Note: the PDK is modified. The flow below ran on ASAP7 with modified .lib files, in which the cells' delays, pin capacitances and power were randomly rescaled. The results are therefore not those of the original ASAP7. The other PDK files (.lef, .gds, wire RC) are unchanged.

===== config.mk =====
export PLATFORM = asap7
export DESIGN_NAME = sdm_pdm_modulator
export DESIGN_NICKNAME = d
export VERILOG_FILES = /design/src/rtl/sdm_pkg.sv /design/src/rtl/sdm_lfsr.sv /design/src/rtl/sdm_pdm_modulator.sv
export SDC_FILE = /design/constraint.sdc
export NUM_CORES = 1
export LEC_CHECK = 0
export ABC_AREA = 1
export ABC_CLOCK_PERIOD_IN_PS = 1229
export BUFFER_PORTS_ARGS = -buffer_cell BUFx2_ASAP7_75t_R
export CELL_PAD_IN_SITES_DETAIL_PLACEMENT = 1
export CELL_PAD_IN_SITES_GLOBAL_PLACEMENT = 2
export CORE_MARGIN = 1
export CORE_UTILIZATION = 37
export CORNER = TC
export CTS_CLUSTER_SIZE = 30
export DETAILED_ROUTE_END_ITERATION = 10
export GPL_ROUTABILITY_DRIVEN = 1
export PLACE_DENSITY = 0.89
export SLEW_MARGIN = 20
export SYNTH_ARGS = -nofsm -noshare
export SYNTH_HDL_FRONTEND = slang
export SYNTH_SLANG_ARGS = --single-unit
export TC_NLDM_LIB_FILES = /design/modified/asap7sc7p5t_AO_RVT_TT_nldm_211120.lib /design/modified/asap7sc7p5t_INVBUF_RVT_TT_nldm_220122.lib /design/modified/asap7sc7p5t_OA_RVT_TT_nldm_211120.lib /design/modified/asap7sc7p5t_SIMPLE_RVT_TT_nldm_211120.lib /design/modified/asap7sc7p5t_SEQ_RVT_TT_nldm_220123.lib

===== constraint.sdc =====
# times in ps, capacitances in fF
create_clock -name clk_out -period 1229 [get_ports clk_out]
set_input_delay 245.8 -clock clk_out [delete_from_list [all_inputs] [get_ports clk_out]]
set_output_delay 245.8 -clock clk_out [all_outputs]
set_load 2 [all_outputs]

===== src/rtl/sdm_pkg.sv =====
// Shared types and constants for the PDM modulator: FSM states, default widths,
// dither LFSR seed/taps and the integrator saturation helper.
package sdm_pkg;

  typedef enum logic [1:0] {
    IDLE  = 2'd0,
    PRIME = 2'd1,
    RUN   = 2'd2
  } sdm_state_t;

  localparam int ACC_W_DEF = 24;
  localparam int LIMIT_DEF = 26214;

  // x^16 + x^14 + x^13 + x^11 + 1, Fibonacci form over bits 15,13,12,10
  localparam logic [15:0] LFSR_SEED = 16'hACE1;
  localparam logic [15:0] LFSR_TAPS = 16'hB400;

  // Symmetric clamp to +/-(2^(w-1)-1); callers keep w <= 30 so sums never wrap.
  function automatic logic signed [31:0] sat(input logic signed [31:0] v, input int w);
    logic signed [31:0] lim;
    lim = (32'sd1 <<< (w - 1)) - 32'sd1;
    if (v > lim)
      return lim;
    else if (v < -lim)
      return -lim;
    else
      return v;
  endfunction

endpackage


===== src/rtl/sdm_lfsr.sv =====
// Dither source: 16-bit LFSR, one step per asserted advance, exposes its two LSBs.
// Zero latency to the output; no backpressure.
module sdm_lfsr
  import sdm_pkg::*;
(
  input  logic       clk_out,
  input  logic       reset_n,
  input  logic       advance,
  output logic [1:0] lsbs
);

  logic [15:0] lfsr;

  always_ff @(posedge clk_out or negedge reset_n) begin
    if (!reset_n)
      lfsr <= LFSR_SEED;
    else if (advance)
      lfsr <= {lfsr[14:0], ^(lfsr & LFSR_TAPS)};
  end

  assign lsbs = lfsr[1:0];

endmodule


===== src/rtl/sdm_pdm_modulator.sv =====
// 2nd-order sigma-delta to 1-bit PDM; each sample drives OSR updates, first bit 1 clk after load.
// One-entry input buffer (in_ready = !full); define SDM_DITHER_EN to add LFSR dither to x.
module sdm_pdm_modulator
  import sdm_pkg::*;
#(
  parameter int DATA_WIDTH = 16,
  parameter int ACC_W      = ACC_W_DEF,
  parameter int OSR        = 4,
  parameter int LIMIT      = LIMIT_DEF
) (
  input  logic                         clk_out,
  input  logic                         reset_n,
  input  logic                         enable,
  input  logic signed [DATA_WIDTH-1:0] in_data,
  input  logic                         in_valid,
  output logic                         in_ready,
  output logic                         pdm_out,
  output logic                         busy,
  output logic                         underrun
);

  localparam int CNT_W = (OSR > 1) ? $clog2(OSR) : 1;
  localparam logic [CNT_W-1:0] CNT_LAST = CNT_W'(OSR - 1);
  localparam logic signed [31:0] FB_MAG = 32'sd1 <<< (DATA_WIDTH - 1);

  sdm_state_t                   state;
  logic                         armed;
  logic [CNT_W-1:0]             phase;
  logic                         buf_full;
  logic signed [DATA_WIDTH-1:0] buf_dat;
  logic signed [DATA_WIDTH-1:0] act_dat;
  logic signed [ACC_W-1:0]      i1;
  logic signed [ACC_W-1:0]      i2;

  logic signed [DATA_WIDTH-1:0] clamped;
  logic signed [31:0]           dither;
  logic signed [31:0]           x;
  logic signed [31:0]           fb;
  logic signed [31:0]           i1_next;
  logic signed [31:0]           i2_next;
  logic                         xfer;
  logic                         wrap;

  always_comb begin
    clamped = in_data;
    if (int'(in_data) > LIMIT)
      clamped = DATA_WIDTH'(LIMIT);
    else if (int'(in_data) < -LIMIT)
      clamped = DATA_WIDTH'(-LIMIT);
  end

`ifdef SDM_DITHER_EN
  logic [1:0] dither_lsbs;

  sdm_lfsr u_lfsr (
    .clk_out (clk_out),
    .reset_n (reset_n),
    .advance (armed && enable && (state == RUN)),
    .lsbs    (dither_lsbs)
  );

  assign dither = 32'(signed'(dither_lsbs));
`else
  assign dither = '0;
`endif

  // i2 integrates the freshly updated i1 so the noise transfer is (1 - z^-1)^2.
  assign x       = 32'(act_dat) + dither;
  assign fb      = pdm_out ? FB_MAG : -FB_MAG;
  assign i1_next = sat(32'(i1) + x - fb, ACC_W);
  assign i2_next = sat(32'(i2) + i1_next - fb, ACC_W);

  assign xfer = in_valid && in_ready;
  assign wrap = (phase == CNT_LAST);

  // armed holds off the first edge after reset release so state moves on the second.
  always_ff @(posedge clk_out or negedge reset_n) begin
    if (!reset_n) begin
      state    <= IDLE;
      armed    <= 1'b0;
      phase    <= '0;
      buf_full <= 1'b0;
      buf_dat  <= '0;
      act_dat  <= '0;
      i1       <= '0;
      i2       <= '0;
      pdm_out  <= 1'b0;
      in_ready <= 1'b0;
      busy     <= 1'b0;
      underrun <= 1'b0;
    end else if (!armed) begin
      armed <= 1'b1;
    end else if (!enable) begin
      state    <= IDLE;
      phase    <= '0;
      buf_full <= 1'b0;
      i1       <= '0;
      i2       <= '0;
      underrun <= 1'b0;
      in_ready <= 1'b0;
      busy     <= 1'b0;
      pdm_out  <= ~pdm_out;
    end else begin
      case (state)
        IDLE: begin
          state    <= PRIME;
          pdm_out  <= 1'b0;
          in_ready <= 1'b1;
          busy     <= 1'b1;
        end
        PRIME: begin
          if (xfer) begin
            state   <= RUN;
            act_dat <= clamped;
            phase   <= '0;
          end
        end
        RUN: begin
          i1      <= ACC_W'(i1_next);
          i2      <= ACC_W'(i2_next);
          pdm_out <= !i2_next[31];
          if (wrap) begin
            phase <= '0;
            if (buf_full)
              act_dat <= buf_dat;
            else
              underrun <= 1'b1;
          end else begin
            phase <= phase + CNT_W'(1);
          end
          if (xfer) begin
            buf_dat  <= clamped;
            buf_full <= 1'b1;
            in_ready <= 1'b0;
          end else if (wrap && buf_full) begin
            buf_full <= 1'b0;
            in_ready <= 1'b1;
          end
        end
        default: begin
          state    <= IDLE;
          in_ready <= 1'b0;
          busy     <= 1'b0;
        end
      endcase
    end
  end

endmodule


===== asap7_excerpts/config.mk =====
# Some lines of asap7/config.mk
# The design's config.mk overrides what is set with ?=.
export DONT_USE_CELLS          = *x1p*_ASAP7* *xp*_ASAP7*
export DONT_USE_CELLS          += SDF* ICG*
export MIN_ROUTING_LAYER       ?= M2
export MIN_CLK_ROUTING_LAYER   ?= M4
export MAX_ROUTING_LAYER       ?= M7

===== asap7_excerpts/tech.lef =====
# Some lines of asap7/lef/asap7_tech_1x_201209.lef
LAYER M2
  TYPE ROUTING ;
  DIRECTION HORIZONTAL ;
  WIDTH 0.018 ;
  PITCH 0.045 0.036 ;
END M2
LAYER M3
  TYPE ROUTING ;
  DIRECTION VERTICAL ;
  PITCH 0.036 ;
  WIDTH 0.018 ;
END M3
LAYER M4
  TYPE ROUTING ;
  DIRECTION HORIZONTAL ;
  PITCH 0.048 ;
  WIDTH 0.024 ;
END M4
LAYER M5
  TYPE ROUTING ;
  DIRECTION VERTICAL ;
  PITCH 0.048 ;
  WIDTH 0.024 ;
END M5
LAYER M6
  TYPE ROUTING ;
  DIRECTION HORIZONTAL ;
  PITCH 0.064 ;
  WIDTH 0.032 ;
END M6
LAYER M7
  TYPE ROUTING ;
  DIRECTION VERTICAL ;
  PITCH 0.064 ;
  WIDTH 0.032 ;
  TYPE ROUTING ;
  DIRECTION VERTICAL ;
END M7
# Some lines of asap7/lef/asap7sc7p5t_28_R_1x_220121a.lef
SITE asap7sc7p5t
  CLASS CORE ;
  SIZE 0.054 BY 0.270 ;
END asap7sc7p5t

===== asap7_excerpts/setRC.tcl =====
# Some lines of asap7/setRC.tcl
# kohm/um and fF/um, for estimates until the routed wires are extracted.
set_layer_rc -layer M2 -resistance 4.62311E-02 -capacitance 1.84542E-01
set_layer_rc -layer M3 -resistance 3.63251E-02 -capacitance 1.53955E-01
set_layer_rc -layer M4 -resistance 2.03083E-02 -capacitance 1.89434E-01
set_layer_rc -layer M5 -resistance 1.93005E-02 -capacitance 1.71593E-01
set_layer_rc -layer M6 -resistance 1.18619E-02 -capacitance 1.76146E-01
set_layer_rc -layer M7 -resistance 1.25311E-02 -capacitance 1.47030E-01
set_wire_rc -signal -resistance 3.23151E-02 -capacitance 1.73323E-01
set_wire_rc -clock -resistance 5.13971E-02 -capacitance 1.44549E-01

===== asap7_excerpts/modified/cells.lib =====
/* modified .lib: these are not the original PDK's values */
/* An excerpt, not the whole library; the values are the modified ones that the flow read. Cells:
   for some kinds of gate, the type with the most total area after synthesis of the first run. It
   also covers part of the worst setup path after layout of the first run. Some of that path's arcs
   have their delay table, with only the index points near the path's slews and loads. Where several
   tables fit an arc's edges, the slowest sets its delay; tables that set no delay on this path are
   left out. Further tables are examples, with their first few index points only. Units and nominal
   conditions, the same in each file, are given once. Everything else is left out. */
/* /design/modified/asap7sc7p5t_AO_RVT_TT_nldm_211120.lib (modified) */
library (asap7sc7p5t_AO_RVT_TT_nldm_211120) {
  delay_model : table_lookup;
  capacitive_load_unit (1,ff);
  leakage_power_unit : "1pW";
  time_unit : "1ps";
  voltage_unit : "1V";
  nom_voltage : 0.7;
  lu_table_template (delay_template_7x7_x1) {
    variable_1 : input_net_transition;
    variable_2 : total_output_net_capacitance;
  }
  power_lut_template (power_template_7x7_x1) {
    variable_1 : input_transition_time;
    variable_2 : total_output_net_capacitance;
  }
  cell (AOI21x1_ASAP7_75t_R) {
    area : 0.11664;
    leakage_power () {
      value : 82.5234;
    }
    pin (Y) {
      direction : output;
      function : "(!A1 * !B) + (!A2 * !B)";
      max_capacitance : 23.04;
      timing () {
        related_pin : "B";
        timing_sense : negative_unate;
        timing_type : combinational;
        when : "(A1 * !A2)";
        cell_fall (delay_template_7x7_x1) {
          index_1 ("10, 20, 40");
          index_2 ("0.36, 0.72, 1.44");
          values ( \
            "5.9798, 6.91479, 8.47496", \
            "7.71586, 8.98624, 11.0556", \
            "10.0695, 11.7825, 14.6903" \
          );
        }
      }
      internal_power () {
        related_pin : "B";
        when : "(!A1 * !A2)";
        rise_power (power_template_7x7_x1) {
          index_1 ("5, 10, 20");
          index_2 ("0.36, 0.72");
          values ( \
            "0.327218, 0.332309", \
            "0.319806, 0.326139", \
            "0.319469, 0.31939" \
          );
        }
      }
    }
    pin (A1) {
      direction : input;
      capacitance : 1.1904;
    }
    pin (A2) {
      direction : input;
      capacitance : 1.03072;
    }
    pin (B) {
      direction : input;
      capacitance : 1.21378;
    }
  }
}
/* /design/modified/asap7sc7p5t_INVBUF_RVT_TT_nldm_220122.lib (modified) */
library (asap7sc7p5t_INVBUF_RVT_TT_nldm_211120) {
  lu_table_template (delay_template_7x7_x1) {
    variable_1 : input_net_transition;
    variable_2 : total_output_net_capacitance;
  }
  cell (BUFx2_ASAP7_75t_R) {
    area : 0.0729;
    leakage_power () {
      value : 95.4982;
    }
    pin (Y) {
      direction : output;
      function : "A";
      max_capacitance : 92.16;
    }
    pin (A) {
      direction : input;
      capacitance : 0.603735;
    }
  }
  cell (BUFx6f_ASAP7_75t_R) {
    area : 0.1458;
    pin (Y) {
      direction : output;
      function : "A";
      max_capacitance : 184.32;
      timing () {
        related_pin : "A";
        timing_sense : positive_unate;
        timing_type : combinational;
        cell_rise (delay_template_7x7_x1) {
          index_1 ("20, 40, 80");
          index_2 ("11.52, 23.04");
          values ( \
            "22.6809, 29.5088", \
            "27.0713, 33.9334", \
            "33.0809, 39.9519" \
          );
        }
      }
    }
    pin (A) {
      direction : input;
      capacitance : 1.35924;
    }
  }
  cell (INVx1_ASAP7_75t_R) {
    area : 0.04374;
    leakage_power () {
      value : 30.1837;
    }
    pin (Y) {
      direction : output;
      function : "!A";
      max_capacitance : 46.08;
      timing () {
        related_pin : "A";
        timing_sense : negative_unate;
        timing_type : combinational;
        cell_fall (delay_template_7x7_x1) {
          index_1 ("10, 20, 40, 80");
          index_2 ("0.72, 1.44, 2.88");
          values ( \
            "8.33006, 10.9724, 16.0237", \
            "10.9146, 14.4442, 19.8738", \
            "14.3305, 19.2484, 26.5499", \
            "18.7461, 25.6153, 35.8523" \
          );
        }
      }
    }
    pin (A) {
      direction : input;
      capacitance : 0.613729;
    }
  }
}
/* /design/modified/asap7sc7p5t_OA_RVT_TT_nldm_211120.lib (modified) */
library (asap7sc7p5t_OA_RVT_TT_nldm_211120) {
  lu_table_template (delay_template_7x7_x1) {
    variable_1 : input_net_transition;
    variable_2 : total_output_net_capacitance;
  }
  cell (OA21x2_ASAP7_75t_R) {
    area : 0.10206;
    leakage_power () {
      value : 99.5803;
    }
    pin (Y) {
      direction : output;
      function : "(A1 * B) + (A2 * B)";
      max_capacitance : 92.16;
      timing () {
        related_pin : "A1";
        timing_sense : positive_unate;
        timing_type : combinational;
        cell_rise (delay_template_7x7_x1) {
          index_1 ("5, 10, 20");
          index_2 ("1.44, 2.88, 5.76");
          values ( \
            "26.504, 31.138, 39.1811", \
            "28.415, 33.0459, 41.079", \
            "32.5745, 37.1351, 45.1823" \
          );
        }
      }
    }
    pin (A1) {
      direction : input;
      capacitance : 0.759917;
    }
    pin (A2) {
      direction : input;
      capacitance : 0.801301;
    }
    pin (B) {
      direction : input;
      capacitance : 0.784536;
    }
  }
}
/* /design/modified/asap7sc7p5t_SIMPLE_RVT_TT_nldm_211120.lib (modified) */
library (asap7sc7p5t_SIMPLE_RVT_TT_nldm_211120) {
  lu_table_template (delay_template_7x7_x1) {
    variable_1 : input_net_transition;
    variable_2 : total_output_net_capacitance;
  }
  power_lut_template (power_template_7x7_x1) {
    variable_1 : input_transition_time;
    variable_2 : total_output_net_capacitance;
  }
  cell (AND2x2_ASAP7_75t_R) {
    area : 0.08748;
    leakage_power () {
      value : 95.863;
    }
    pin (Y) {
      direction : output;
      function : "(A * B)";
      max_capacitance : 92.16;
    }
    pin (A) {
      direction : input;
      capacitance : 0.439827;
    }
    pin (B) {
      direction : input;
      capacitance : 0.478953;
    }
  }
  cell (AND2x4_ASAP7_75t_R) {
    area : 0.1458;
    pin (Y) {
      direction : output;
      function : "(A * B)";
      max_capacitance : 184.32;
      timing () {
        related_pin : "A";
        timing_sense : positive_unate;
        timing_type : combinational;
        cell_fall (delay_template_7x7_x1) {
          index_1 ("10, 20");
          index_2 ("2.88, 5.76, 11.52");
          values ( \
            "29.0331, 33.2947, 40.5843", \
            "34.1542, 38.4398, 45.6914" \
          );
        }
      }
    }
    pin (A) {
      direction : input;
      capacitance : 0.930766;
    }
    pin (B) {
      direction : input;
      capacitance : 0.897639;
    }
  }
  cell (FAx1_ASAP7_75t_R) {
    area : 0.20412;
    leakage_power () {
      value : 135.801;
    }
    pin (CON) {
      direction : output;
      function : "(!A * !B) + (!A * !CI) + (!B * !CI)";
      max_capacitance : 46.08;
    }
    pin (SN) {
      direction : output;
      function : "(A * B * !CI) + (A * !B * CI) + (!A * B * CI) + (!A * !B * !CI)";
      max_capacitance : 46.08;
      timing () {
        related_pin : "A";
        timing_sense : non_unate;
        timing_type : combinational;
        cell_fall (delay_template_7x7_x1) {
          index_1 ("40, 80");
          index_2 ("0.72, 1.44, 2.88, 5.76");
          values ( \
            "64.9865, 84.23, 121.78, 196.148", \
            "76.7345, 97.0268, 135.776, 210.594" \
          );
        }
      }
    }
    pin (A) {
      direction : input;
      capacitance : 2.48467;
    }
    pin (B) {
      direction : input;
      capacitance : 2.71553;
    }
    pin (CI) {
      direction : input;
      capacitance : 2.03247;
    }
  }
  cell (NAND2x1_ASAP7_75t_R) {
    area : 0.08748;
    leakage_power () {
      value : 102.184;
    }
    pin (Y) {
      direction : output;
      function : "(!A) + (!B)";
      max_capacitance : 46.08;
      internal_power () {
        related_pin : "B";
        rise_power (power_template_7x7_x1) {
          index_1 ("5, 10");
          index_2 ("0.72, 1.44");
          values ( \
            "0.265636, 0.276203", \
            "0.255186, 0.263465" \
          );
        }
      }
    }
    pin (A) {
      direction : input;
      capacitance : 1.0694;
    }
    pin (B) {
      direction : input;
      capacitance : 1.06956;
    }
  }
  cell (NAND2x2_ASAP7_75t_R) {
    area : 0.1458;
    pin (Y) {
      direction : output;
      function : "(!A) + (!B)";
      max_capacitance : 92.16;
      timing () {
        related_pin : "A";
        timing_sense : negative_unate;
        timing_type : combinational;
        cell_rise (delay_template_7x7_x1) {
          index_1 ("10, 20, 40");
          index_2 ("1.44, 2.88");
          values ( \
            "11.2814, 14.0964", \
            "14.7073, 17.5686", \
            "19.919, 23.7664" \
          );
        }
      }
    }
    pin (A) {
      direction : input;
      capacitance : 2.07581;
    }
    pin (B) {
      direction : input;
      capacitance : 2.20268;
    }
  }
  cell (NOR2x1_ASAP7_75t_R) {
    area : 0.08748;
    leakage_power () {
      value : 54.1614;
    }
    pin (Y) {
      direction : output;
      function : "(!A * !B)";
      max_capacitance : 46.08;
      timing () {
        related_pin : "B";
        timing_sense : negative_unate;
        timing_type : combinational;
        cell_rise (delay_template_7x7_x1) {
          index_1 ("80, 160, 320");
          index_2 ("1.44, 2.88");
          values ( \
            "28.7302, 39.5679", \
            "36.9308, 51.6795", \
            "46.9611, 66.717" \
          );
        }
      }
    }
    pin (A) {
      direction : input;
      capacitance : 1.16158;
    }
    pin (B) {
      direction : input;
      capacitance : 1.17993;
    }
  }
  cell (OR2x2_ASAP7_75t_R) {
    area : 0.08748;
    pin (Y) {
      direction : output;
      function : "(A) + (B)";
      max_capacitance : 92.16;
      timing () {
        related_pin : "A";
        timing_sense : positive_unate;
        timing_type : combinational;
        cell_rise (delay_template_7x7_x1) {
          index_1 ("20, 40, 80");
          index_2 ("2.88, 5.76");
          values ( \
            "35.4298, 43.3556", \
            "43.236, 51.1757", \
            "54.0674, 62.0775" \
          );
        }
      }
    }
    pin (A) {
      direction : input;
      capacitance : 0.684068;
    }
    pin (B) {
      direction : input;
      capacitance : 0.703031;
    }
  }
  cell (OR3x1_ASAP7_75t_R) {
    area : 0.08748;
    leakage_power () {
      value : 67.1748;
    }
    pin (Y) {
      direction : output;
      function : "(A) + (B) + (C)";
      max_capacitance : 46.08;
    }
    pin (A) {
      direction : input;
      capacitance : 0.798537;
    }
    pin (B) {
      direction : input;
      capacitance : 0.746634;
    }
    pin (C) {
      direction : input;
      capacitance : 0.74702;
    }
  }
  cell (TIEHIx1_ASAP7_75t_R) {
    area : 0.04374;
    leakage_power () {
      value : 0.587478;
    }
    pin (H) {
      direction : output;
      function : "1";
    }
  }
  cell (XOR2x2_ASAP7_75t_R) {
    area : 0.16038;
    leakage_power () {
      value : 122.04;
    }
    pin (Y) {
      direction : output;
      function : "(A * !B) + (!A * B)";
      max_capacitance : 92.16;
      timing () {
        related_pin : "A";
        timing_sense : positive_unate;
        timing_type : combinational;
        when : "!B";
        cell_rise (delay_template_7x7_x1) {
          index_1 ("5, 10");
          index_2 ("1.44, 2.88, 5.76");
          values ( \
            "27.7728, 32.4829, 40.5553", \
            "29.2272, 33.9341, 42.0064" \
          );
        }
      }
    }
    pin (A) {
      direction : input;
      capacitance : 1.03134;
    }
    pin (B) {
      direction : input;
      capacitance : 1.08867;
    }
  }
}
/* /design/modified/asap7sc7p5t_SEQ_RVT_TT_nldm_220123.lib (modified) */
library (asap7sc7p5t_SEQ_RVT_TT_nldm_220123) {
  lu_table_template (delay_template_7x7) {
    variable_1 : input_net_transition;
    variable_2 : total_output_net_capacitance;
  }
  power_lut_template (passive_power_template_7x1) {
    variable_1 : input_transition_time;
  }
  cell (DFFASRHQNx1_ASAP7_75t_R) {
    area : 0.37908;
    leakage_power () {
      value : 227.958;
    }
    pin (QN) {
      direction : output;
      function : "IQN";
      max_capacitance : 46.08;
      timing () {
        related_pin : "CLK";
        timing_sense : non_unate;
        timing_type : rising_edge;
        cell_fall (delay_template_7x7) {
          index_1 ("10, 20, 40");
          index_2 ("1.44, 2.88, 5.76");
          values ( \
            "73.6252, 84.8028, 101.321", \
            "77.7568, 88.9366, 105.457", \
            "84.7247, 95.9079, 112.434" \
          );
        }
      }
    }
    pin (CLK) {
      direction : input;
      capacitance : 0.536963;
      internal_power () {
        when : "(!D * !RESETN * !SETN * !QN)";
        rise_power (passive_power_template_7x1) {
          index_1 ("5, 10");
          values ( \
            "0.293715, 0.290519" \
          );
        }
      }
    }
    pin (D) {
      direction : input;
      capacitance : 0.651548;
    }
    pin (RESETN) {
      direction : input;
      capacitance : 0.858156;
    }
    pin (SETN) {
      direction : input;
      capacitance : 1.25216;
    }
    ff (IQN,IQNN) {
      clear : "!SETN";
      clocked_on : "CLK";
      next_state : "!D";
      preset : "!RESETN";
    }
  }
}

(results with the modified .lib)
# The excerpt's cells in the synthesized netlist of the first run
[synth_cells_by_type]
columns = ["cell", "n", "total_area_um2"]
rows = [
  ["DFFASRHQNx1", 90, 34.117],
  ["AOI21x1", 202, 23.561],
  ["NAND2x1", 186, 16.271],
  ["INVx1", 325, 14.216],
  ["NOR2x1", 125, 10.935],
  ["AND2x2", 42, 3.674],
  ["NAND2x2", 25, 3.645],
  ["FAx1", 16, 3.266],
  ["XOR2x2", 20, 3.208],
  ["BUFx2", 22, 1.604],
  ["OA21x2", 15, 1.531],
  ["OR3x1", 10, 0.875],
  ["BUFx6f", 5, 0.729],
  ["OR2x2", 8, 0.700],
  ["AND2x4", 1, 0.146],
  ["TIEHIx1", 1, 0.044],
  ["other types (27)", 340, 39.089],
  ["all cells", 1433, 157.610],
]

# Worst setup path after layout of the first run, arc by arc
# Loads are pin plus wire capacitance. Wire resistance can move a delay away from a plain table lookup.
[layout_launch]
path_kind = "reg2reg"
launch_clock_arrival_ps = 59.8
[layout_path_arcs]
columns = ["cell", "arc", "edge_in_out", "input_wire_delay_ps", "in_slew_ps", "fanout", "output_load_fF", "arc_delay_ps", "out_arrival_ps"]
rows = [
  ["DFFASRHQNx1", "CLK -> QN", "rise -> fall", 0.0, 26.0, 2, 3.61, 95.0, 154.8],
  ["INVx4", "A -> Y", "fall -> rise", 0.5, 54.2, 8, 16.33, 38.5, 193.9],
  ["FAx1", "A -> SN", "rise -> fall", 3.3, 55.6, 2, 2.00, 103.8, 301.0],
  ["NOR2x1", "B -> Y", "fall -> rise", 0.1, 88.0, 3, 2.59, 38.4, 339.6],
  ["INVx1", "A -> Y", "rise -> fall", 0.2, 48.8, 1, 0.56, 14.1, 353.9],
  ["AND2x2", "B -> Y", "fall -> fall", 0.0, 15.3, 5, 4.10, 38.5, 392.5],
  ["INVx1", "A -> Y", "fall -> rise", 0.4, 26.7, 1, 1.43, 18.3, 411.2],
  ["NOR2x1", "B -> Y", "rise -> fall", 0.1, 21.1, 2, 1.24, 15.4, 426.8],
  ["AND2x2", "B -> Y", "fall -> fall", 0.1, 22.6, 2, 1.98, 36.3, 463.2],
  ["AND2x4", "A -> Y", "fall -> fall", 0.1, 16.7, 1, 1.25, 30.0, 493.3],
  ["AOI21x1", "A1 -> Y", "fall -> rise", 0.1, 9.7, 2, 2.30, 14.3, 507.8],
  ["NOR2x1", "B -> Y", "rise -> fall", 0.2, 23.9, 1, 1.15, 15.7, 523.6],
  ["[... 15 more ...]", "-", "-", "-", "-", "-", "-", "-", "-"],
  ["NAND2x1", "A -> Y", "fall -> rise", 0.2, 26.6, 2, 1.60, 20.2, 1004.4],
  ["OR2x2", "A -> Y", "rise -> rise", 0.2, 22.4, 2, 3.66, 38.4, 1043.0],
  ["NAND3x2", "A -> Y", "rise -> fall", 0.3, 27.2, 3, 5.50, 18.2, 1061.4],
  ["NAND2x2", "A -> Y", "fall -> rise", 0.3, 24.7, 2, 1.89, 16.9, 1078.6],
  ["INVx1", "A -> Y", "rise -> fall", 0.1, 17.2, 1, 1.29, 12.7, 1091.5],
  ["AOI21x1", "A1 -> Y", "fall -> rise", 0.1, 14.1, 2, 2.18, 14.8, 1106.4],
  ["BUFx6f", "A -> Y", "rise -> rise", 0.2, 23.9, 16, 20.95, 24.8, 1131.3],
  ["AO21x1", "B -> Y", "rise -> rise", 8.0, 41.5, 1, 1.71, 22.4, 1161.8],
  ["AOI21x1", "B -> Y", "rise -> fall", 0.3, 16.8, 1, 0.67, 8.1, 1170.2],
  ["INVx1", "A -> Y", "fall -> rise", 0.0, 13.1, 1, 1.12, 12.2, 1182.4],
  ["AOI21x1", "A2 -> Y", "rise -> fall", 0.0, 14.8, 1, 0.76, 8.4, 1190.8],
  ["INVx1", "A -> Y", "fall -> rise", 0.1, 29.2, 1, 0.73, 14.6, 1205.5],
]
[layout_path_end]
arrival_time_ps = 1205.5
required_time_ps = 1268.9
setup_slack_ps = 63.3

(results with the modified .lib)
==> run_results.csv, run 1 <==
group,metric,value,unit
status,status,"completed",
critical_path,endpoint_kind,"flip-flop",
logic_synthesis,synth.area.top_cells,"DFFASRHQNx1, AOI21x1, NAND2x1",
final_layout,fin_nets,1592,
job,drv_cap,0,
floorplanning,die_h,22.6,µm
critical_path,timing.rr.start,"pdm_out",
timing,hold_viol,0,
detailed_routing,route.detailed.drc,0,
floorplanning,die_x,22.6,µm
logic_synthesis,seq_area_frac_synth,21.6,%
hold_path,holdCritStartpoint,"phase[1]",
hold_path,min_path_cells,1,
logic_synthesis,syn_area_per_cell,0.110,µm²
placement,gp_congestion,0.574,
final_layout,postLayoutCellArea,170,µm²
timing,drv_slew,0,
critical_path,cp.arrival,1206,ps
critical_path,cp_num_buf_inv,12,
critical_path,cp_slowest_stage_delay,104,ps
critical_path,cp_slowest_cell,"FAx1",
global_routing,grt_pass1_vias,11196,
final_layout,layout.cells.non_filler,1713,
clock_network,cts_root_buf,"BUFx4",
clock_network,htree_num_levels,3,
timing,finalCritPeriodShare,94.8,%
detailed_routing,routedWlPerCell,1.99,µm
clock_network,path_clk_slew,29,ps
final_layout,multi_input_area,103,µm²
critical_path,path_class,"flip-flop to flip-flop",
timing,fin_crit,1166,ps
final_layout,layout-drive-gt1-share,17.6,%
logic_synthesis,synth_seq_cells,90,
detailed_routing,dr.first_iter.drc_count,237,
critical_path,required,1269,ps
hold_path,min_to,"phase[1]",
detailed_routing,drt-pass1-iter-count,3,
critical_path,path_delay_family,"simple AND/OR/NAND/NOR gates",
logic_synthesis,syn-cell-area,158,µm²
detailed_routing,vias,11594,
global_routing,overflow,0,
logic_synthesis,async_flop_share,100,%
timing,fin_worst_skew,5.68,ps
critical_path,setup.worst_path.start_class,"flip-flop",
logic_synthesis,synthCells,1433,
placement,dp_cells,1680,
timing,fmax,858,MHz
timing,tightest_slew,192,ps
timing,slew_headroom,40.0,%
critical_path,reg2reg_depth,37,
critical_path,r2r_slack,63,ps
placement,hpwl,2.83,mm
logic_synthesis,yosys_warnings,1,
placement,place_area,166,µm²
timing,rsz0062_at_grt,"no",
timing,setup_violations,0,
final_layout,num_antenna_cells,0,
global_routing,grt_start_max_net_pins,48,
floorplanning,start_util,37.3,%
logic_synthesis,ys.flop_type,"DFFASRHQNx1",
logic_synthesis,synthDistinctLibCells,43,
floorplanning,die-area,513,µm²
clock_network,cts_max_path_buffers,2,
detailed_routing,ant_nets,0,
final_layout,fillCellCount,2830,
floorplanning,io_pins,24,
logic_synthesis,synth_top_area_cell,"DFFASRHQNx1",
floorplanning,rows,76,
detailed_routing,drt-total-wl,3.41,mm
clock_network,insertion_delay,62,ps
critical_path,critPathMaxFanout,16,
detailed_routing,routed_via_density,6.77,
timing,finalSetupTns,0,ps
critical_path,critPathMostFrequentCell,"INVx1",
clock_network,cts_tree,"done",
global_routing,track_usage,8.21,%
clock_network,holdBufCountCts,0,
final_layout,register_area,34.1,µm²
critical_path,worst_r2r_endpoint,"i2[0]",
clock_network,numCtsBuffers,9,
clock_network,cts.sinks,90,
logic_synthesis,synth_top_area_share,21.6,%
global_routing,grt_pass1_wl,5.46,mm
hold_path,hp-class,"flip-flop to flip-flop",
floorplanning,coreArea,422,µm²
placement,io_buffers,23,
final_layout,syn_to_final_growth,7.61,%
cell usage in the layout, fill, tap and decap left out, types with 2 or more instances in the layout:
| cell type | synthesis | layout |
|---|---|---|
| BUFx4f | 1 | 3 |
| OA211x2 | 5 | 5 |
| AO21x1 | 101 | 100 |
| BUFx3 | 3 | 32 |
| OA22x2 | 6 | 6 |
| NAND2x2 | 25 | 25 |
| AOI22x1 | 46 | 46 |
| NOR2x1 | 125 | 125 |
| DFFASRHQNx1 | 90 | 90 |
| OR3x1 | 10 | 10 |
| XNOR2x2 | 7 | 7 |
| INVx4 | 1 | 2 |
| OA21x2 | 15 | 15 |
| INVx6 | 0 | 2 |
| NAND2x1 | 186 | 186 |
| AOI221x1 | 3 | 3 |
| TIEHIx1 | 1 | 91 |
| NAND3x1 | 34 | 34 |
| INVx3 | 2 | 2 |
| NAND3x2 | 2 | 2 |
| INVx1 | 325 | 324 |
| BUFx4 | 0 | 9 |
| AND3x1 | 16 | 16 |
| AOI21x1 | 202 | 202 |
| AO32x1 | 11 | 11 |
| XOR2x2 | 20 | 20 |
| AO21x2 | 1 | 2 |
| INVx2 | 50 | 50 |
| OR2x2 | 8 | 8 |
| AO31x2 | 2 | 2 |
| AOI211x1 | 16 | 16 |
| OAI22x1 | 8 | 8 |
| BUFx2 | 22 | 22 |
| AND2x2 | 42 | 42 |
| OAI21x1 | 3 | 3 |
| AND4x1 | 2 | 2 |
| FAx1 | 16 | 16 |
| NOR2x2 | 14 | 14 |
state kept, by name, summed over array words and instances, names as in the netlist, 2 cells and up:
name and count:
act_dat 16, buf_dat 16, i1 24, i2 24, phase 2, state 2
metal layers:
metal / vias up / track usage, % / share of wire, % / wire [µm]
M1: 4614 / - / - / -
M2: 6598 / 18.9 / 41 / 1400
M3: 344 / 18.3 / 54 / 1820
M4: 38 / 1.50 / 4.5 / 155
M5: 0 / 0.783 / 0.82 / 28
M6: 0 / 0 / 0 / 0
M7: - / 0 / 0 / 0
through the flow:
stage | util, % | worst slack (ps) | hold WS [ps]
floorplan | - | 23.6 | 64.6
global placement | 39.3 | 20.0 | 66.9
detailed placement | 39.3 | -3.22 | 67.6
CTS | 39.9 | 0.570 | 66.5
global route | 40.2 | 16.7 | 69.4
finish | 40.2 | 63.3 | 65.5
Yosys cell counts (2+ instances only):
master / n
OA211x2: 5
AOI22x1: 46
OA22x2: 6
XOR2x2: 20
BUFx6f: 5
AOI21x1: 202
AOI221x1: 3
FAx1: 16
AOI211x1: 16
NOR2x1: 125
INVx2: 50
AO21x1: 101
NOR2x2: 14
AND3x1: 16
NAND3x2: 2
BUFx2: 22
OR3x1: 10
XNOR2x2: 7
AND2x2: 42
OR2x2: 8
NAND3x1: 34
OAI22x1: 8
INVx3: 2
BUFx3: 3
OA21x2: 15
AO32x1: 11
AND4x1: 2
BUFx12f: 2
NAND2x1: 186
OAI21x1: 3
INVx1: 325
DFFASRHQNx1: 90
AO31x2: 2
NAND2x2: 25
worst reg2reg max path, delay by kind of cell (launching register included):
family | cells | stage delay, ps
AND/OR/NAND/NOR | 16 | 460
buffers and inverters | 12 | 266
adder cells (fa/ha/maj) | 2 | 194
AO/OA/AOI/OAI | 7 | 130
flip-flops | 1 | 95
how the worst max path moves through the flow:
stage / from / endpoint / slack (ps) / cells after the start
finish: pdm_out / i2[0] / 63 / 37
global route: pdm_out / i2[21] / 17 / 35
CTS: act_dat[15] / i2[0] / 0.6 / 37
detailed placement: pdm_out / i2[0] / -3 / 40
global placement: act_dat[15] / i2[0] / 20 / 37
floorplan: pdm_out / i2[18] / 24 / 38
layout make-up:
type | instances | share of cell area [%]
sequential | 90 | 20.1
tie | 91 | 2.35
multi-input combinational | 930 | 60.6
tap | 152 | 2.61
timing repair buffer | 55 | 2.68
clock buffer | 13 | 1.01
clock inverter | 3 | 0.327
inverter | 379 | 10.3
what timing repair did:
item,CTS,global route
setup buffers,2,15
pin swaps,2,9
gates resized for setup,0,1
setup endpoints to repair,1,23
cells by family after synthesis:
group / share of synthesized area [%]
other cells: 0.0278
buf+inv: 13.1
xor+xnor: 2.75
flops: 21.6
fa+ha+maj: 2.07
simple gates: 29.3
compound gates: 31.1
Power of run 1 is left out: the tool's default activity adds up to more than one toggle a clock period on the data nets, which glitch-free logic cannot reach.
==> run 2: changes to the inputs <==
--- a/config.mk
+++ b/config.mk
@@ -7,7 +7,6 @@
 export LEC_CHECK = 0
 export ABC_AREA = 1
 export ABC_CLOCK_PERIOD_IN_PS = 1229
-export BUFFER_PORTS_ARGS = -buffer_cell BUFx2_ASAP7_75t_R
 export CELL_PAD_IN_SITES_DETAIL_PLACEMENT = 1
 export CELL_PAD_IN_SITES_GLOBAL_PLACEMENT = 2
 export CORE_MARGIN = 1
@@ -15,8 +14,9 @@
 export CORNER = TC
 export CTS_CLUSTER_SIZE = 30
 export DETAILED_ROUTE_END_ITERATION = 10
+export DONT_BUFFER_PORTS = 1
 export GPL_ROUTABILITY_DRIVEN = 1
-export PLACE_DENSITY = 0.89
+export PLACE_DENSITY = 0.88
 export SLEW_MARGIN = 20
 export SYNTH_ARGS = -nofsm -noshare
 export SYNTH_HDL_FRONTEND = slang
(results with the modified .lib)
==> run_results.csv, run 2 (synthesized netlist as in run 1, its figures left out) <==
group,metric,value,unit
status,status,"completed",
timing,setup_violations,0,
detailed_routing,vias,11551,
global_routing,overflow,0,
detailed_routing,routed_via_density,6.85,
timing,drv_slew,0,
detailed_routing,dr.first_iter.drc_count,197,
hold_path,hp-class,"flip-flop to flip-flop",
floorplanning,die-area,513,µm²
floorplanning,die_x,22.6,µm
clock_network,path_clk_slew,28,ps
global_routing,grt_pass1_vias,10911,
clock_network,cts_root_buf,"BUFx4",
floorplanning,coreArea,422,µm²
placement,gp_congestion,0.572,
final_layout,final_core_utilization,39.9,%
critical_path,r2r_slack,39,ps
detailed_routing,routedWlPerCell,2.03,µm
final_layout,reg_top3,"i1 (24), i2 (24)",
final_layout,layout_commonest_cell,"INVx1",
critical_path,critPathMaxFanout,13,
detailed_routing,ant_nets,0,
job,drv_cap,0,
timing,final.setup.worst_slack,39.1,ps
placement,io_buffers,0,
detailed_routing,wl_m3,1.80,mm
timing,fmax,840,MHz
floorplanning,rows,76,
global_routing,grt_pass1_wl,5.49,mm
detailed_routing,drt-total-wl,3.42,mm
critical_path,endpoint_kind,"flip-flop",
global_routing,grt_start_max_net_pins,91,
floorplanning,start_util,37.3,%
critical_path,critPathMostFrequentCell,"INVx1",
clock_network,cts.sinks,90,
floorplanning,die_h,22.6,µm
final_layout,layout-drive-gt1-share,16.2,%
clock_network,numCtsBuffers,9,
final_layout,num_antenna_cells,0,
final_layout,syn_to_final_growth,6.74,%
detailed_routing,routed-wl-m4,179,µm
critical_path,path_delay_family,"simple AND/OR/NAND/NOR gates",
clock_network,insertion_delay,61,ps
timing,rsz0062_at_grt,"yes",
timing,fin_crit,1190,ps
critical_path,cp.arrival,1229,ps
critical_path,path_class,"flip-flop to flip-flop",
placement,dp_slack,-32.2,ps
timing,slew_headroom,42.4,%
critical_path,cp_slowest_stage_delay,104,ps
global_routing,track_usage,8.23,%
critical_path,cp_num_buf_inv,12,
critical_path,required,1268,ps
timing,tightest_slew,184,ps
critical_path,setup.worst_path.start_class,"flip-flop",
clock_network,htree_num_levels,3,
critical_path,cp_slowest_cell,"FAx1",
clock_network,cts_max_path_buffers,2,
final_layout,postLayoutCellArea,168,µm²
placement,hpwl,2.81,mm
detailed_routing,route.detailed.drc,0,
final_layout,final_cell_mix,"INVx1, AOI21x1, NAND2x1",
floorplanning,io_pins,24,
final_layout,fin_nets,1565,
placement,place_area,164,µm²
timing,hold_viol,0,
detailed_routing,m2Wirelength,1.40,mm
timing,fin_worst_skew,5.15,ps
detailed_routing,drt-pass1-iter-count,4,
timing,finalCritPeriodShare,96.8,%
detailed_routing,routed.top_layer,"M5",
clock_network,cts_tree,"done",
[run 2: final cells by class]
class | instances | area, µm²
Tie cell | 91 | 3.98
Tap cell | 152 | 4.43
Multi-Input combinational cell | 930 | 103
Timing Repair inverter | 1 | 0.0583
Fill cell | 2873 | 254
Timing Repair Buffer | 27 | 2.36
Sequential cell | 90 | 34.1
Inverter | 379 | 17.5
Clock inverter | 1 | 0.117
Clock buffer | 15 | 2.90
[run 2: through the flow]
stage               hold WS (ps)  cells  TNS (ps)
floorplan                   64.6   1523         0
global placement            66.7   1654      -196
detailed placement          67.1   1654      -493
CTS                         66.2   1677         0
global route                69.4   1686     -33.4
finish                      65.9   1686         0
[run 2: repair_timing]
item,4_1_cts,5_1_grt
pin swaps,6,2
setup buffers,7,8
gates resized for setup,1,0
cloned,0,1
hold buffers,0,0
endpoints found under the setup margin,23,23
hold endpoints to repair,0,0
[run 2: path summary, 6_finish.rpt]
check,startpoint,cells past startpoint,to
hold reg to reg,underrun,1,underrun
max in group asynchronous,reset_n,0,i1[19]
setup / recovery,pdm_out,37,i2[0]
hold / removal,underrun,1,underrun
setup reg to reg,pdm_out,37,i2[0]
min in group asynchronous,reset_n,0,buf_dat[4]
[run 2: worst reg2reg max path: cells and delay by family, from the launching register on]
| family | cells | stage delay [ps] |
|---|---|---|
| flip-flops | 1 | 94 |
| AO/OA/AOI/OAI | 7 | 134 |
| buffers and inverters | 12 | 287 |
| AND/OR/NAND/NOR | 16 | 465 |
| adder cells (fa/ha/maj) | 2 | 191 |
[run 2: layer usage]
layer / GRT usage [%] / up-vias
M7: 0 / -
M6: 0 / 0
M5: 0.894 / 0
M4: 1.20 / 35
M3: 17.8 / 349
M2: 19.7 / 6607
M1: - / 4560
Power of run 2 is left out for the same reason.
==> run 3: changes to the inputs <==
--- a/config.mk
+++ b/config.mk
@@ -9,6 +9,7 @@
 export ABC_CLOCK_PERIOD_IN_PS = 1229
 export CELL_PAD_IN_SITES_DETAIL_PLACEMENT = 1
 export CELL_PAD_IN_SITES_GLOBAL_PLACEMENT = 2
+export CORE_ASPECT_RATIO = 1.1
 export CORE_MARGIN = 1
 export CORE_UTILIZATION = 37
 export CORNER = TC
(results with the modified .lib)
==> run_results.csv, run 3 (synthesized netlist as in run 1, its figures left out) <==
group,metric,value,unit
placement,gp_congestion,0.556,
floorplanning,die_h,23.6,µm
final_layout,reg_top3,"i1 (24), i2 (24)",
clock_network,path_clk_slew,19,ps
final_layout,fin_nets,1561,
floorplanning,rows,79,
critical_path,endpoint_kind,"flip-flop",
floorplanning,die-area,513,µm²
final_layout,layout_commonest_cell,"INVx1",
critical_path,r2r_slack,50,ps
critical_path,worst_r2r_endpoint,"i2[9]",
critical_path,cp_slowest_stage_delay,104,ps
critical_path,setup.worst_path.start_class,"flip-flop",
detailed_routing,drt-total-wl,3.38,mm
detailed_routing,routedWlPerCell,2.00,µm
hold_path,hp-class,"flip-flop to flip-flop",
global_routing,grt_pass1_vias,11101,
placement,place_area,164,µm²
final_layout,syn_to_final_growth,6.51,%
critical_path,timing.rr.start,"pdm_out",
final_layout,layout-drive-gt1-share,15.9,%
timing,fin_crit,1179,ps
status,status,"completed",
global_routing,track_usage,8.04,%
floorplanning,start_util,37.7,%
critical_path,required,1259,ps
clock_network,cts_max_path_buffers,2,
final_layout,num_antenna_cells,0,
timing,slew_headroom,41.1,%
timing,setup_violations,0,
detailed_routing,dr.first_iter.drc_count,193,
job,drv_cap,0,
detailed_routing,vias,11386,
clock_network,insertion_delay,51,ps
clock_network,numCtsBuffers,9,
floorplanning,die_x,21.7,µm
clock_network,holdBufCountCts,0,
timing,drv_slew,0,
clock_network,cts.sinks,90,
detailed_routing,routed_via_density,6.75,
placement,dp_cells,1661,
clock_network,cts_tree,"done",
detailed_routing,drt-pass1-iter-count,3,
critical_path,cp_slowest_cell,"FAx1",
placement,io_buffers,0,
clock_network,cts_root_buf,"BUFx8",
clock_network,htree_num_levels,3,
floorplanning,coreArea,418,µm²
placement,hpwl,2.79,mm
final_layout,layout.cells.non_filler,1688,
clock_network,ctsResizeCount,0,
final_layout,postLayoutCellArea,168,µm²
timing,hold_viol,0,
detailed_routing,ant_nets,0,
hold_path,min_to,"phase[1]",
final_layout,final_cell_mix,"INVx1, AOI21x1, NAND2x1",
timing,tightest_slew,189,ps
timing,rsz0062_at_grt,"no",
critical_path,cp.arrival,1209,ps
global_routing,overflow,0,
timing,fmax,848,MHz
critical_path,path_class,"flip-flop to flip-flop",
timing,finalCritPeriodShare,95.9,%
hold_path,min_path_cells,1,
floorplanning,io_pins,24,
global_routing,grt_start_max_net_pins,91,
timing,fin_worst_skew,4.80,ps
hold_path,holdCritStartpoint,"phase[1]",
detailed_routing,route.detailed.drc,0,
global_routing,grt_pass1_wl,5.44,mm
critical_path,reg2reg_depth,39,
critical_path,critPathMaxFanout,23,
-- run 3: layout make-up --
type                       instances  area [µm²]
sequential                        90        34.1
tap                              158        4.61
tie                               91        3.98
inverter                         379        17.5
multi-input combinational        930         103
clock buffer                      11        1.76
clock inverter                     5       0.933
fill                            2820         250
timing repair buffer              24        2.22
-- run 3: per-stage QoR --
stage / TNS (ps) / setup slack (ps) / hold slack, ps / utilization [%]
2_1_floorplan: 0 / 23.6 / 64.6 / -
3_3_place_gp: 0 / 16.7 / 67.0 / 39.3
3_5_place_dp: -2.27 / -2.27 / 68.6 / 39.3
4_1_cts: 0 / 3.11 / 67.8 / 40.0
5_1_grt: 0 / 1.27 / 70.0 / 40.2
6_report: 0 / 50.2 / 67.3 / 40.2
-- run 3: routing by layer --
| layer | share of wire [%] | wire length, µm | global-route usage, % |
|---|---|---|---|
| M2 | 39 | 1330 | 18.0 |
| M3 | 54 | 1840 | 18.2 |
| M4 | 4.6 | 154 | 1.15 |
| M5 | 1.8 | 60 | 1.29 |
| M6 | 0 | 0 | 0 |
| M7 | 0 | 0 | 0 |
-- run 3: critical path: cells and delay by family, from the launching register on --
family / cells / cell delay (ps)
simple gates: 13 / 348
flops: 1 / 85
buf+inv: 13 / 322
compound gates: 11 / 184
fa+ha+maj: 2 / 202
-- run 3: repair_timing --
item | in CTS | in global routing
endpoints found under the setup margin | 11 | 23
pin swaps | 2 | 5
setup buffers | 3 | 8
-- run 3: worst max-delay path by stage --
stage / start / cells past startpoint / to / slack, ps
floorplan: pdm_out / 38 / i2[18] / 24
global placement: act_dat[15] / 34 / i2[1] / 17
detailed placement: act_dat[15] / 34 / i2[1] / -2
CTS: act_dat[15] / 34 / i2[1] / 3
global route: pdm_out / 39 / i2[17] / 1
finish: pdm_out / 39 / i2[9] / 50
Power of run 3 is left out for the same reason.
